### config.mk
export PLATFORM = ihp-sg13g2
export DESIGN_NAME = axis_1553_encoder
export DESIGN_NICKNAME = d
export VERILOG_FILES = /design/src/rtl/pkg_1553.sv /design/src/rtl/util_1553_half_bit_tick.sv /design/src/rtl/axis_1553_encoder.sv
export SDC_FILE = /design/constraint.sdc
export NUM_CORES = 1
export LEC_CHECK = 0
export BUFFER_PORTS_ARGS = -buffer_cell sg13g2_buf_2
export CORE_MARGIN = 22
export CORE_UTILIZATION = 48
export CTS_CLUSTER_SIZE = 5
export DETAILED_ROUTE_END_ITERATION = 10
export PLACE_DENSITY = 0.82
export SLEW_MARGIN = 0
export SYNTH_ARGS = -nofsm -noshare
export SYNTH_HDL_FRONTEND = slang
export SYNTH_SLANG_ARGS = --single-unit
### constraint.sdc
create_clock -name aclk -period 1.1 [get_ports aclk]
set_input_delay 0.22 -clock aclk [delete_from_list [all_inputs] [get_ports aclk]]
set_output_delay 0.22 -clock aclk [all_outputs]
set_load 0.01 [all_outputs]
### src/rtl/pkg_1553.sv
// Shared MIL-STD-1553 framing constants and FSM encoding for the encoder/decoder pair.
package pkg_1553;

  typedef enum logic [2:0] {IDLE, SYNC, DATA, PARITY, GAP} state_e;

  localparam int SYNC_HALF_BITS   = 6;
  localparam int DATA_HALF_BITS   = 32;
  localparam int PARITY_HALF_BITS = 2;

  // diff[0] level per sync half-bit, leftmost half-bit first
  localparam logic [5:0] SYNC_CMD  = 6'b111000;
  localparam logic [5:0] SYNC_DATA = 6'b000111;

  function automatic logic [1:0] to_diff(input logic lvl);
    return {~lvl, lvl};
  endfunction

endpackage

### src/rtl/util_1553_half_bit_tick.sv
// Half-bit timebase: one-cycle tick every H cycles, plus a pre-tick one cycle earlier.
module util_1553_half_bit_tick #(
  parameter int H = 50
) (
  input  logic aclk,
  input  logic arst,
  input  logic restart,
  output logic tick,
  output logic tick_pre
);

  localparam int CW = $clog2(H);

  logic [CW-1:0] cnt;

  always_ff @(posedge aclk or posedge arst) begin
    if (arst)                cnt <= '0;
    else if (restart || tick) cnt <= '0;
    else                     cnt <= cnt + 1'b1;
  end

  assign tick     = (cnt == CW'(H - 1));
  assign tick_pre = (cnt == CW'(H - 2));

endmodule

### src/rtl/axis_1553_encoder.sv
// AXI-Stream to MIL-STD-1553 Manchester II word encoder with configurable inter-word gap.
module axis_1553_encoder
  import pkg_1553::*;
#(
  parameter int         CLOCK_SPEED = 100000000,
  parameter int         BIT_RATE    = 1000000,
  parameter int         GAP_BITS    = 4,
  parameter logic [1:0] IDLE_DIFF   = 2'b11
) (
  input  logic        aclk,
  input  logic        arst,
  input  logic [15:0] s_axis_tdata,
  input  logic [7:0]  s_axis_tuser,
  input  logic        s_axis_tvalid,
  output logic        s_axis_tready,
  output logic [1:0]  diff,
  output logic        busy,
  output logic        word_done
);

  localparam int H  = CLOCK_SPEED / (2 * BIT_RATE);
  localparam int GW = (GAP_BITS == 0) ? 1 : $clog2(2 * GAP_BITS + 1);
  localparam logic [GW-1:0] GAP_LAST = GW'((GAP_BITS == 0) ? 0 : 2 * GAP_BITS - 1);

  state_e        state;
  logic [4:0]    hb;
  logic [4:0]    hb_nx;
  logic [GW-1:0] gap_cnt;
  logic [15:0]   data_q;
  logic [5:0]    sync_q;
  logic          par_q;
  logic          tick, tick_pre, hs;
  logic          unused_tuser;

  assign hs           = s_axis_tvalid & s_axis_tready;
  assign hb_nx        = hb + 5'd1;
  assign unused_tuser = ^s_axis_tuser[7:2];

  util_1553_half_bit_tick #(.H(H)) u_tick (
    .aclk     (aclk),
    .arst     (arst),
    .restart  (hs),
    .tick     (tick),
    .tick_pre (tick_pre)
  );

  // diff is registered one half-bit ahead: each tick loads the level of the next half-bit
  always_ff @(posedge aclk or posedge arst) begin
    if (arst) begin
      state         <= IDLE;
      hb            <= '0;
      gap_cnt       <= '0;
      data_q        <= '0;
      sync_q        <= '0;
      par_q         <= 1'b0;
      diff          <= IDLE_DIFF;
      s_axis_tready <= 1'b0;
      busy          <= 1'b0;
      word_done     <= 1'b0;
    end else begin
      word_done <= 1'b0;
      case (state)
        IDLE: begin
          diff <= IDLE_DIFF;
          if (hs) begin
            data_q        <= s_axis_tdata;
            sync_q        <= s_axis_tuser[0] ? SYNC_CMD : SYNC_DATA;
            par_q         <= ~^s_axis_tdata ^ s_axis_tuser[1];
            diff          <= to_diff(s_axis_tuser[0] ? SYNC_CMD[5] : SYNC_DATA[5]);
            hb            <= '0;
            s_axis_tready <= 1'b0;
            busy          <= 1'b1;
            state         <= SYNC;
          end else begin
            s_axis_tready <= 1'b1;
          end
        end
        SYNC: if (tick) begin
          if (hb == 5'(SYNC_HALF_BITS - 1)) begin
            hb    <= '0;
            diff  <= to_diff(data_q[15]);
            state <= DATA;
          end else begin
            hb   <= hb_nx;
            diff <= to_diff(sync_q[3'd4 - hb[2:0]]);
          end
        end
        DATA: if (tick) begin
          if (hb == 5'(DATA_HALF_BITS - 1)) begin
            hb    <= '0;
            diff  <= to_diff(par_q);
            state <= PARITY;
          end else begin
            hb   <= hb_nx;
            diff <= to_diff(data_q[~hb_nx[4:1]] ^ hb_nx[0]);
          end
        end
        PARITY: begin
          if (tick_pre && hb[0]) word_done <= 1'b1;
          if (tick) begin
            if (hb == 5'(PARITY_HALF_BITS - 1)) begin
              hb   <= '0;
              diff <= IDLE_DIFF;
              if (GAP_BITS == 0) begin
                s_axis_tready <= 1'b1;
                busy          <= 1'b0;
                state         <= IDLE;
              end else begin
                gap_cnt <= '0;
                state   <= GAP;
              end
            end else begin
              hb   <= hb_nx;
              diff <= to_diff(~par_q);
            end
          end
        end
        GAP: begin
          diff <= IDLE_DIFF;
          if (tick) begin
            if (gap_cnt == GAP_LAST) begin
              s_axis_tready <= 1'b1;
              busy          <= 1'b0;
              state         <= IDLE;
            end else begin
              gap_cnt <= gap_cnt + 1'b1;
            end
          end
        end
        default: state <= IDLE;
      endcase
    end
  end

endmodule

; ---- Word level (Yosys, flattened, before mapping)
; Index checks and enable logic that the tools add are counted.
[op_classes]
eq_ne = 20
add_sub_neg = 4
n_reduce_logical = 15
n_mux = 48
magnitude_cmp = 2
n_bitwise = 9
[op_table]
columns = operator, n
row1 = 2-to-1 mux 5 bit, 7
row2 = 2-to-1 mux 3 bit, 9
row3 = one-hot mux 5 bit (4 select lines), 1
row4 = 2-to-1 mux 4 bit, 4
row5 = XNOR reduction 16 bit, 1
row6 = one-hot mux 3 bit (5 select lines), 1
row7 = 2-to-1 mux 2 bit, 7
row8 = "equality test 6 bit, second input constant", 2
row9 = 2-to-1 mux 6 bit, 2
row10 = 2-to-1 mux 1 bit, 11
row11 = "!= test 2 x 1 -> 1 bit, second input constant", 5
row12 = "!= test 2 bit, second input constant", 5
row13 = one-hot mux 2 bit (5 select lines), 1
row14 = AND reduction 5 bit, 2
row15 = AND reduction 9 bit, 1
row16 = one-hot mux 4 bit (2 select lines), 1
row17 = AND reduction 4 bit, 2
row18 = "adder 6 x 1 -> 6 bit, second input constant", 1
row19 = "equality test 3 x 2 -> 1 bit, second input constant", 2
row20 = "adder 5 x 1 -> 5 bit, second input constant", 1
row21 = "equality test 5 x 1 -> 1 bit, second input constant", 1
row22 = "equality test 5 x 3 -> 1 bit, second input constant", 1
row23 = "equality test 5 bit, second input constant", 1
row24 = "less-than comparator 4 x 5 -> 1 bit, second input constant", 1
row25 = other kinds (21), 28
[word_totals]
wordCells = 109
output_inout_bits = 5
regBits = 46

; ---- Logic depth before layout (Yosys ltp)
; Gate-level depths: netlist (run 1).
[logic_depth]
word_depth = 9
mapped_depth = 9
mapped_depth_nobuf = 7

; ---- Modules after synthesis
; Synthesis (run 1) repeated with hierarchy kept, for this count alone.
[hier_totals]
hier_cells = 273
area_unflattened_um2 = 4613.8
[by_module_without_submodules]
columns = mod, n_inst, cells_each, area_each_um2
row1 = axis_1553_encoder, 1, 243, 4087.6
row2 = util_1553_half_bit_tick, 1, 30, 526.2

; ---- Least setup slack after synthesis (run 1)
; Ideal clock, no wire load.
[synth_timing]
kind = register -> register
startpoint = reg hb[1]
endpoint = reg diff[1]
setup_ns = 0.131
arrival_time_ns = 1.071
n_path_buf = 1
path_stages_with_launch = 9
t_required_ns = 0.969
setup_slack_ns = -0.102
cell_sequence = dfrbpq_1 buf_16 xor2_1 mux2_1 nand3b_1 a22oi_1 a22oi_1 nand4_1 nand4_1
[synth_via]
elab_chain_cells = 9
elab_cells_between_ends = 20
[synth_rtl]
columns = item, line
row1 = start: declaration, axis_1553_encoder.sv:26  ; logic [4:0] hb;
row2 = start signal: assignment, axis_1553_encoder.sv:84  ; hb <= hb_nx;
row3 = start signal: assignment, axis_1553_encoder.sv:94  ; hb <= hb_nx;
row4 = start signal: assignment, axis_1553_encoder.sv:113  ; hb <= hb_nx;
row5 = adder 5 x 1 -> 5 bit, axis_1553_encoder.sv:36  ; assign hb_nx = hb + 5'd1;
row6 = NOT 4 bit, axis_1553_encoder.sv:95  ; diff <= to_diff(data_q[~hb_nx[4:1]] ^ hb_nx[0]);
row7 = binary-select mux 1 bit (select 4 bit), axis_1553_encoder.sv:95
row8 = 2-to-1 mux 1 bit (implied by the code), axis_1553_encoder.sv:95
row9 = bitwise XOR 1 bit, axis_1553_encoder.sv:95
row10 = NOT 1 bit, pkg_1553.sv:15  ; return {~lvl, lvl};
row11 = 2-to-1 mux 2 bit, axis_1553_encoder.sv:89  ; if (hb == 5'(DATA_HALF_BITS - 1)) begin
row12 = 2-to-1 mux 2 bit, axis_1553_encoder.sv:88  ; DATA: if (tick) begin
row13 = one-hot mux 2 bit (5 select lines) *, axis_1553_encoder.sv:62  ; case (state)
row14 = end signal: assignment, axis_1553_encoder.sv:69  ; diff <= to_diff(s_axis_tuser[0] ? SYNC_CMD[5] : SYNC_DATA[5]);
row15 = end signal: assignment, axis_1553_encoder.sv:91  ; diff <= to_diff(par_q);
row16 = end signal: assignment, axis_1553_encoder.sv:95
row17 = end: declaration, axis_1553_encoder.sv:16  ; output logic [1:0] diff,
; Mark *: on every way between the ends. The rest lies on a longest branch, timed or not. The select of a mux whose other input is x is not followed.
; A chain may end at the register's enable or synchronous reset.

; ---- Final worst setup path (run 1)
; Same ends and word-level chain as after synthesis.

==> results_dict.tcl, run 1 <==
set metrics [dict create \
    status "complete, but fails checks" \
    violations "negative setup slack" \
    routed_wl_um 10000 \
    finalMaxSlewViolations 0 \
    worstPathRequired_ns 1.20 \
    die_h_um 145 \
    clockBufferDepth 2 \
    power_leakage_nw 281 \
    worstSetupEndpointType "flop" \
    setup_tns_ns -1.63 \
    viasPerCell 6.13 \
    antenna_found_initial 0 \
    first_global_vias 2661 \
    hold_viol 0 \
    area_growth_pct 24.2 \
    dpl_cell_area_mm2 0.00570 \
    dieArea_mm2 0.0210 \
    syn_area_mm2 0.00489 \
    h-tree-depth 3 \
    cts_tree "built" \
    synth_area_leaders "dfrbpq_1, mux2_1, o21ai_1" \
    crit_path_max_fanout 8 \
    grt_usage_pct 6.58 \
    yosysSeqAreaShare_pct 42.0 \
    worstSetupPathType "reg2reg" \
    power.switching_mw 0.454 \
    fin_crit_ns 1.35 \
    synth_flop_cell "dfrbpq_1" \
    routabilityCongestion 0.494 \
    synth_top_area_share_pct 42.0 \
    p_comb_share_pct 6.5 \
    cts_buffers 9 \
    synth-seq-cells 42 \
    max-cap-violations 0 \
    slew-limit-headroom_pct 91.6 \
    rsz0062_at_grt "true" \
    setup_viol 16 \
    dp_hpwl_um 7700 \
    p_sw_share_pct 15.7 \
    tightest_slew_ns 0.210 \
    io_buffers 25 \
    initial_core_util_pct 49.4 \
    fin_nets 457 \
    synth_warnings 1 \
    fin_cells 434 \
    clk_latency_ns 0.23 \
    vias 2662 \
    clk_pin_slew_ns 0.05 \
    startpoint_type "flop" \
    fill_cells 492 \
    ios 32 \
    postSynthAreaPerCell_um2 15.9 \
    setup_ws_ns -0.245 \
    drive_gt1_share_pct 20.5 \
    pwr-share-clk_pct 23.1 \
    p_int_mw 2.43 \
    final_cell_area_mm2 0.00608 \
    synth_cell_types 35 \
    syn_inst 307 \
    grt_pass1_wl_um 16000 \
    root_buffer "buf_4" \
    synth_most_common_cell "dfrbpq_1" \
    drv_fanout 0 \
    dp_cells 414 \
    synthesis.nets 334 \
    seq_power_share_pct 70.4 \
    core_area_mm2 0.00991 \
    p_per_area_mw_per_mm2 475 \
    drtIter0Drc 211 \
    drtAntennaViolNets 0 \
    wl_per_cell_um 23.2 \
    drc 0 \
    yosys.area.top_type "dfrbpq_1" \
    clock_skew_ns 0.00349 \
    hold_buffers 0 \
    min_period_over_period_pct 122 \
    num_tap_cells 0 \
    vdd_ir_drop_max_mv 4.53 \
    max_freq_ghz 0.743 \
    multi_input_area_mm2 0.00257 \
    cts.sinks 42 \
    firstDrtPassIters 4 \
    regArea_mm2 0.00206 \
    hold_class "in2reg" \
    grt_max_degree 9 \
    fp.dieW_um 145 \
    diodes 0 \
    grt-ovfl-total 0 \
    synthTopCellsByCount "dfrbpq_1, o21ai_1, nor2_1" \
    arrival_ns 1.45 \
    fp-row-count 26 \
]
## power by group through the flow
stage | clock network, mW | registers (mW) | logic, mW
final | 0.669 | 2.03 | 0.188
after global routing | 0.748 | 2.03 | 0.205
after CTS | 0.684 | 2.03 | 0.189
after detailed placement | 0 | 2.06 | 0.187
after global placement | 0 | 2.06 | 0.175
after floorplan | 0 | 2.06 | 0.103
## registers in the layout, summed over array words and instances, names as in the netlist
name and flops:
data_q 16, u_tick.cnt 6, hb 5, gap_cnt 4
state 3, diff 2, sync_q 2, busy 1
par_q 1, s_axis_tready 1, word_done 1
## worst max-delay path, cell delays in order (launching register included)
cell and delay [ns]:
dfrbpq_2 0.26, buf_1 0.12, nand4_1 0.18, buf_1 0.12, a221oi_1 0.16, a22oi_1 0.11
buf_2 0.11, nand4_1 0.05, nand4_1 0.10
## cells in the final DEF (no fill, tap or decap), types with 4 or more instances in the layout
master    instances
nand2_1          17
nand2b_1          8
nand3b_1          5
inv_1            22
a21oi_1          12
a21oi_2           7
or2_1             7
buf_2            38
a221oi_1          7
xor2_1            4
nor2b_1           4
buf_4            12
nor3_1            4
and2_1            4
xnor2_1          18
nand4_1           5
buf_8            10
o21ai_1          29
nand3_1          21
buf_1            76
a22oi_1           7
nor3_2            4
mux2_1           20
dfrbpq_1         39
nor2_1           24
## metrics by stage
stage	utilization (%)	hold slack [ns]	worst slack, ns	total power [mW]
3_5_place_dp	57.6	0.271	-0.262	2.24
2_1_floorplan	-	0.257	-0.0490	2.16
6_report	61.3	0.156	-0.245	2.89
5_1_grt	61.3	0.130	-0.309	2.98
3_3_place_gp	57.6	0.268	-0.189	2.23
4_1_cts	60.4	0.145	-0.198	2.90
## worst paths after layout
kind / startpoint / endpoint / slack [ns] / cells after the start
worst min-delay path: s_axis_tdata[2] / data_q[2]$_DFFE_PP0P_ / 0.16 / 3
worst max-delay path: hb[1]$_DFFE_PP0P_ / diff[1]$_DFFE_PP1P_ / -0.25 / 8
worst max register to register: hb[1]$_DFFE_PP0P_ / diff[1]$_DFFE_PP1P_ / -0.25 / 8
min in group asynchronous: arst / u_tick.cnt[2]$_DFF_PP0_ / 0.22 / 2
worst min register to register: gap_cnt[3]$_DFFE_PP0P_ / gap_cnt[3]$_DFFE_PP0P_ / 0.28 / 1
max in group asynchronous: arst / data_q[1]$_DFFE_PP0P_ / 0.56 / 4
## area by class of cell
type                    instances  share of cell area [%]
flip-flops and latches         42                    34.0
inverters                      19                    1.79
clock inverters                 6                   0.537
repair buffers                127                    19.3
multi-input cells             231                    42.2
clock buffers                   9                    2.15
## cells by family after synthesis
family                 share of synthesized area (%)
AO/OA/AOI/OAI                                   13.4
XOR/XNOR                                        6.53
multiplexers                                    7.42
buffers and inverters                           6.97
AND/OR/NAND/NOR                                 23.6
flip-flops                                      42.0
## what timing repair did
| action | CTS | global route |
|---|---|---|
| setup endpoints to repair | 18 | 34 |
| pin swaps | 30 | 12 |
| setup buffers | 5 | 1 |
| cloned | 0 | 0 |
| resized for setup | 16 | 13 |
## per-layer routing
layer	GRT usage (%)	wire length (um)	vias up
Metal4	0.285	764	2
Metal1	-	-	1360
Metal2	18.0	5340	1181
Metal5	0	8	-
Metal3	9.17	3930	119
Note: power is estimated with default switching activity, not from simulation.
==> run 2: changes to the inputs <==
- CORE_UTILIZATION: 48 -> 53
- PLACE_DENSITY: 0.82 -> 0.88
==> results_dict.tcl, run 2 (synthesis results as in run 1) <==
set metrics [dict create \
    status "complete, but fails checks" \
    violations "negative setup slack" \
    finalMaxSlewViolations 0 \
    grt_pass1_wl_um 16300 \
    startpoint_type "flop" \
    routabilityCongestion 0.492 \
    h-tree-depth 3 \
    mostFrequentLayoutCells "buf_1, dfrbpq_1, buf_2" \
    arrival_ns 1.41 \
    setup_viol 16 \
    die_h_um 140 \
    final_common_cell "buf_1" \
    grt_usage_pct 7.21 \
    r2r_slack_ns -0.21 \
    hold_buffers 0 \
    dieArea_mm2 0.0196 \
    drtAntennaViolNets 0 \
    max-cap-violations 0 \
    regArea_mm2 0.00206 \
    drive_gt1_share_pct 20.7 \
    drtIter0Drc 304 \
    fin_nets 463 \
    drc 0 \
    core_area_mm2 0.00907 \
    clockBufferDepth 2 \
    fin_crit_ns 1.31 \
    metal3_usage_pct 9.72 \
    wl_per_cell_um 23.9 \
    drv_fanout 0 \
    dp_slack_ns -0.219 \
    crit_path_max_fanout 8 \
    multi_input_area_mm2 0.00255 \
    cts.sinks 42 \
    largest_reg_flops 16 \
    hold_viol 0 \
    fp-row-count 25 \
    antenna_found_initial 0 \
    fill_cells 399 \
    vias 2749 \
    worstPathRequired_ns 1.20 \
    vdd_ir_drop_max_mv 4.67 \
    setup_ws_ns -0.215 \
    viasPerCell 6.25 \
    diodes 0 \
    grt.busiest_layer "Metal2" \
    cts_buffers 9 \
    worstSetupEndpointType "flop" \
    power_leakage_nw 232 \
    io_buffers 25 \
    rsz0062_at_grt "true" \
    dp_hpwl_um 7500 \
    ios 32 \
    num_tap_cells 0 \
    grt_max_degree 9 \
    reg_top3 "data_q x16, u_tick.cnt x6, hb x5" \
    hold_class "in2reg" \
    grtUsagemetal2_pct 20.0 \
    grt-ovfl-total 0 \
    min_period_over_period_pct 120 \
    fp.dieW_um 140 \
    slew-limit-headroom_pct 90.7 \
    initial_core_util_pct 53.9 \
    clk_pin_slew_ns 0.04 \
    regMostFlops "data_q" \
    tightest_slew_ns 0.233 \
    area_growth_pct 25.8 \
    max_freq_ghz 0.761 \
    root_buffer "buf_4" \
    clk_latency_ns 0.23 \
    first_global_vias 2632 \
    worstSetupPathType "reg2reg" \
    totalPowerFinal_mw 2.89 \
    p_per_area_mw_per_mm2 470 \
    firstDrtPassIters 4 \
    grt_util_metal4_pct 0.551 \
    routed_wl_um 10500 \
    clock_skew_ns 0.00630 \
    cts_tree "built" \
]
==> run 2: cell types whose count changed in the layout (fill, tap and decap cells not counted), sizes merged <==
| cell | delta |
|---|---|
| buf | +6 |
==> run 2: final timing paths <==
| path | depth (start not counted) | from | end |
|---|---|---|---|
| min in group asynchronous | 2 | arst | u_tick.cnt[1]$_DFF_PP0_ |
| worst min register to register | 1 | gap_cnt[3]$_DFFE_PP0P_ | gap_cnt[3]$_DFFE_PP0P_ |
| max in group asynchronous | 4 | arst | hb[0]$_DFFE_PP0P_ |
| worst max-delay path | 9 | hb[1]$_DFFE_PP0P_ | diff[1]$_DFFE_PP1P_ |
| worst min-delay path | 3 | s_axis_tdata[2] | data_q[2]$_DFFE_PP0P_ |
| worst max register to register | 9 | hb[1]$_DFFE_PP0P_ | diff[1]$_DFFE_PP1P_ |
==> run 2: repair_timing <==
action | CTS | global route
resized for setup | 17 | 14
pin swaps | 30 | 21
setup endpoints to repair | 16 | 29
setup buffers | 16 | 10
gates cloned | 0 | 0
==> run 2: worst max-delay path, cell delays in order, from the launching register on <==
cell and delay, ns:
dfrbpq_2 0.25, buf_8 0.11, nor2b_2 0.03, a21o_1 0.12
a221oi_1 0.23, o21ai_1 0.17, buf_1 0.10, buf_1 0.07
nand3_1 0.04, nand4_1 0.08
==> run 2: metrics by stage <==
step / hold slack [ns] / utilization (%) / area [um2] / instances / setup TNS (ns)
2_1_floorplan: 0.257 / - / 4900 / 307 / -0.0771
3_3_place_gp: 0.268 / 62.5 / 5670 / 405 / -1.61
3_5_place_dp: 0.289 / 62.5 / 5670 / 405 / -2.03
4_1_cts: 0.153 / 66.5 / 6040 / 435 / -1.34
5_1_grt: 0.148 / 67.8 / 6150 / 440 / -2.70
6_report: 0.168 / 67.8 / 6150 / 440 / -1.75
==> run 2: power breakdown <==
part	switching [mW]	internal (mW)	total (mW)
logic	0.0986	0.0921	0.191
registers	0.00416	2.03	2.03
clock network	0.349	0.317	0.666
total	0.452	2.44	2.89
==> run 2: metal layers <==
layer,routed length [um],vias up
Metal1,-,1369
Metal2,5500,1205
Metal3,4010,175
Metal4,999,0
Metal5,0,-
==> run 2: final cells by class <==
cell class / instances / share of cell area (%)
timing repair buffer: 133 / 20.5
sequential: 42 / 33.5
multi-input combinational: 231 / 41.5
clock buffer: 9 / 2.12
clock inverter: 6 / 0.531
inverter: 19 / 1.83
==> run 3: changes to the inputs <==
- CORE_UTILIZATION: 53 -> 45
- CTS_BUF_LIST: not set -> sg13g2_buf_4 sg13g2_buf_8
- PLACE_DENSITY: 0.88 -> 0.78
==> results_dict.tcl, run 3 (synthesis results as in run 1) <==
set metrics [dict create \
    diodes 0 \
    cts_tree "built" \
    crit_path_cell_trace "buf_1, nor2b_2, a21o_1, a221oi_1, or2_1, and4_1, nand3_1, nand3_1" \
    wl_metal3_um 3910 \
    power_leakage_nw 319 \
    viasPerCell 6.04 \
    h-tree-depth 3 \
    hold_class "in2reg" \
    die_h_um 148 \
    cts.sinks 42 \
    startpoint_type "flop" \
    io_buffers 25 \
    clockBufferDepth 2 \
    fin_nets 470 \
    firstDrtPassIters 4 \
    dp_hpwl_um 7690 \
    reg_top3 "data_q x16, u_tick.cnt x6, hb x5" \
    drtIter0Drc 175 \
    cts_buffers 9 \
    worstSetupEndpointType "flop" \
    slew-limit-headroom_pct 90.7 \
    initial_core_util_pct 46.0 \
    drc 0 \
    setup_viol 16 \
    p_per_area_mw_per_mm2 466 \
    antenna_found_initial 0 \
    drtAntennaViolNets 0 \
    first_global_vias 2628 \
    grt-ovfl-total 0 \
    clock_skew_ns 0.00350 \
    arrival_ns 1.47 \
    vdd_ir_drop_max_mv 12.3 \
    root_buffer "buf_4" \
    worstSetupPathType "reg2reg" \
    worstPathRequired_ns 1.21 \
    tightest_slew_ns 0.233 \
    r2r_slack_ns -0.26 \
    fp.dieW_um 148 \
    reg2reg_from "hb[1]$_DFFE_PP0P_" \
    dpl_cell_area_mm2 0.00568 \
    grt_pass1_wl_um 16100 \
    num_tap_cells 0 \
    r2r_cells 8 \
    dp_cells 410 \
    wl_per_cell_um 23.1 \
    clk_latency_ns 0.23 \
    core_area_mm2 0.0106 \
    grt_max_degree 9 \
    slowest_delay_ns 0.24 \
    finalMaxSlewViolations 0 \
    ios 32 \
    drive_gt1_share_pct 22.8 \
    mostFrequentLayoutCells "buf_1, buf_2, dfrbpq_1" \
    wl_metal2_um 5780 \
    clk_pin_slew_ns 0.05 \
    hold_viol 0 \
    max-cap-violations 0 \
    min_period_over_period_pct 123 \
    reg2reg_to "diff[0]$_DFFE_PP1P_" \
    crit_path_end "diff[0]$_DFFE_PP1P_" \
    violations "negative setup slack" \
    drv_fanout 0 \
    slowest_stage "dfrbpq_2" \
    fp-row-count 27 \
    routabilityCongestion 0.483 \
    grt_usage_pct 6.46 \
    metal4_length_um 638 \
    final_common_cell "buf_1" \
    setup_ws_ns -0.258 \
    crit_path_max_fanout 6 \
    startpoint "hb[1]$_DFFE_PP0P_" \
    status "complete, but fails checks" \
    fin_cells 447 \
    dieArea_mm2 0.0220 \
    hold_buffers 0 \
    largest_reg_flops 16 \
    crit_path_frequent_cell "nand3_1" \
    fin_crit_ns 1.36 \
    vias 2700 \
    area_growth_pct 27.2 \
    final_cell_area_mm2 0.00623 \
    regMostFlops "data_q" \
    max_freq_ghz 0.736 \
    rsz0062_at_grt "true" \
    routed_wl_um 10300 \
]
[run 3: layout make-up]
class | instances | area, um2
Clock buffer | 9 | 131
Clock inverter | 6 | 32.7
Fill cell | 563 | 4410
Inverter | 19 | 109
Multi-Input combinational cell | 231 | 2580
Sequential cell | 42 | 2060
Timing Repair Buffer | 140 | 1310
[run 3: worst max-delay path, delay by kind of cell (launching register included)]
kind	cells	cell delay (ns)
flops	1	0.24
buf+inv	1	0.09
simple gates	5	0.58
compound gates	2	0.33
[run 3: per-layer routing]
layer   track usage, %  up-vias  share of wire, %
Metal3            8.78      117                38
Metal4           0.149        0               6.2
Metal5               0        -                 0
Metal2            18.1     1198                56
Metal1               -     1385                 -
[run 3: report_power, final]
group	switching, mW	internal [mW]	total (mW)
Sequential	0.00295	2.03	2.03
Combinational	0.0966	0.0883	0.185
Clock	0.364	0.317	0.682
Total	0.464	2.43	2.90
[run 3: worst min-delay path by stage]
stage | to | cells after the start | startpoint | slack [ns]
final | u_tick.cnt[0]$_DFF_PP0_ | 2 | s_axis_tvalid | 0.14
after global routing | u_tick.cnt[0]$_DFF_PP0_ | 2 | s_axis_tvalid | 0.12
after CTS | u_tick.cnt[0]$_DFF_PP0_ | 2 | s_axis_tvalid | 0.13
after detailed placement | gap_cnt[3]$_DFFE_PP0P_ | 1 | gap_cnt[3]$_DFFE_PP0P_ | 0.28
after global placement | gap_cnt[3]$_DFFE_PP0P_ | 1 | gap_cnt[3]$_DFFE_PP0P_ | 0.27
after floorplan | gap_cnt[3]$_DFFE_PP0P_ | 1 | gap_cnt[3]$_DFFE_PP0P_ | 0.26
[run 3: timing repair]
action,4_1_cts,5_1_grt
pin swaps,24,11
resized for setup,20,21
setup endpoints to repair,16,32
setup buffers,16,9
[run 3: through the flow]
step	setup TNS (ns)	hold slack [ns]	setup slack, ns	utilization, %	total power [mW]
2_1_floorplan	-0.0771	0.257	-0.0490	-	2.16
3_3_place_gp	-1.31	0.270	-0.167	53.5	2.24
3_5_place_dp	-1.83	0.281	-0.232	53.5	2.24
4_1_cts	-1.77	0.126	-0.217	57.0	2.91
5_1_grt	-3.82	0.116	-0.332	58.6	2.99
6_report	-2.56	0.141	-0.258	58.6	2.90
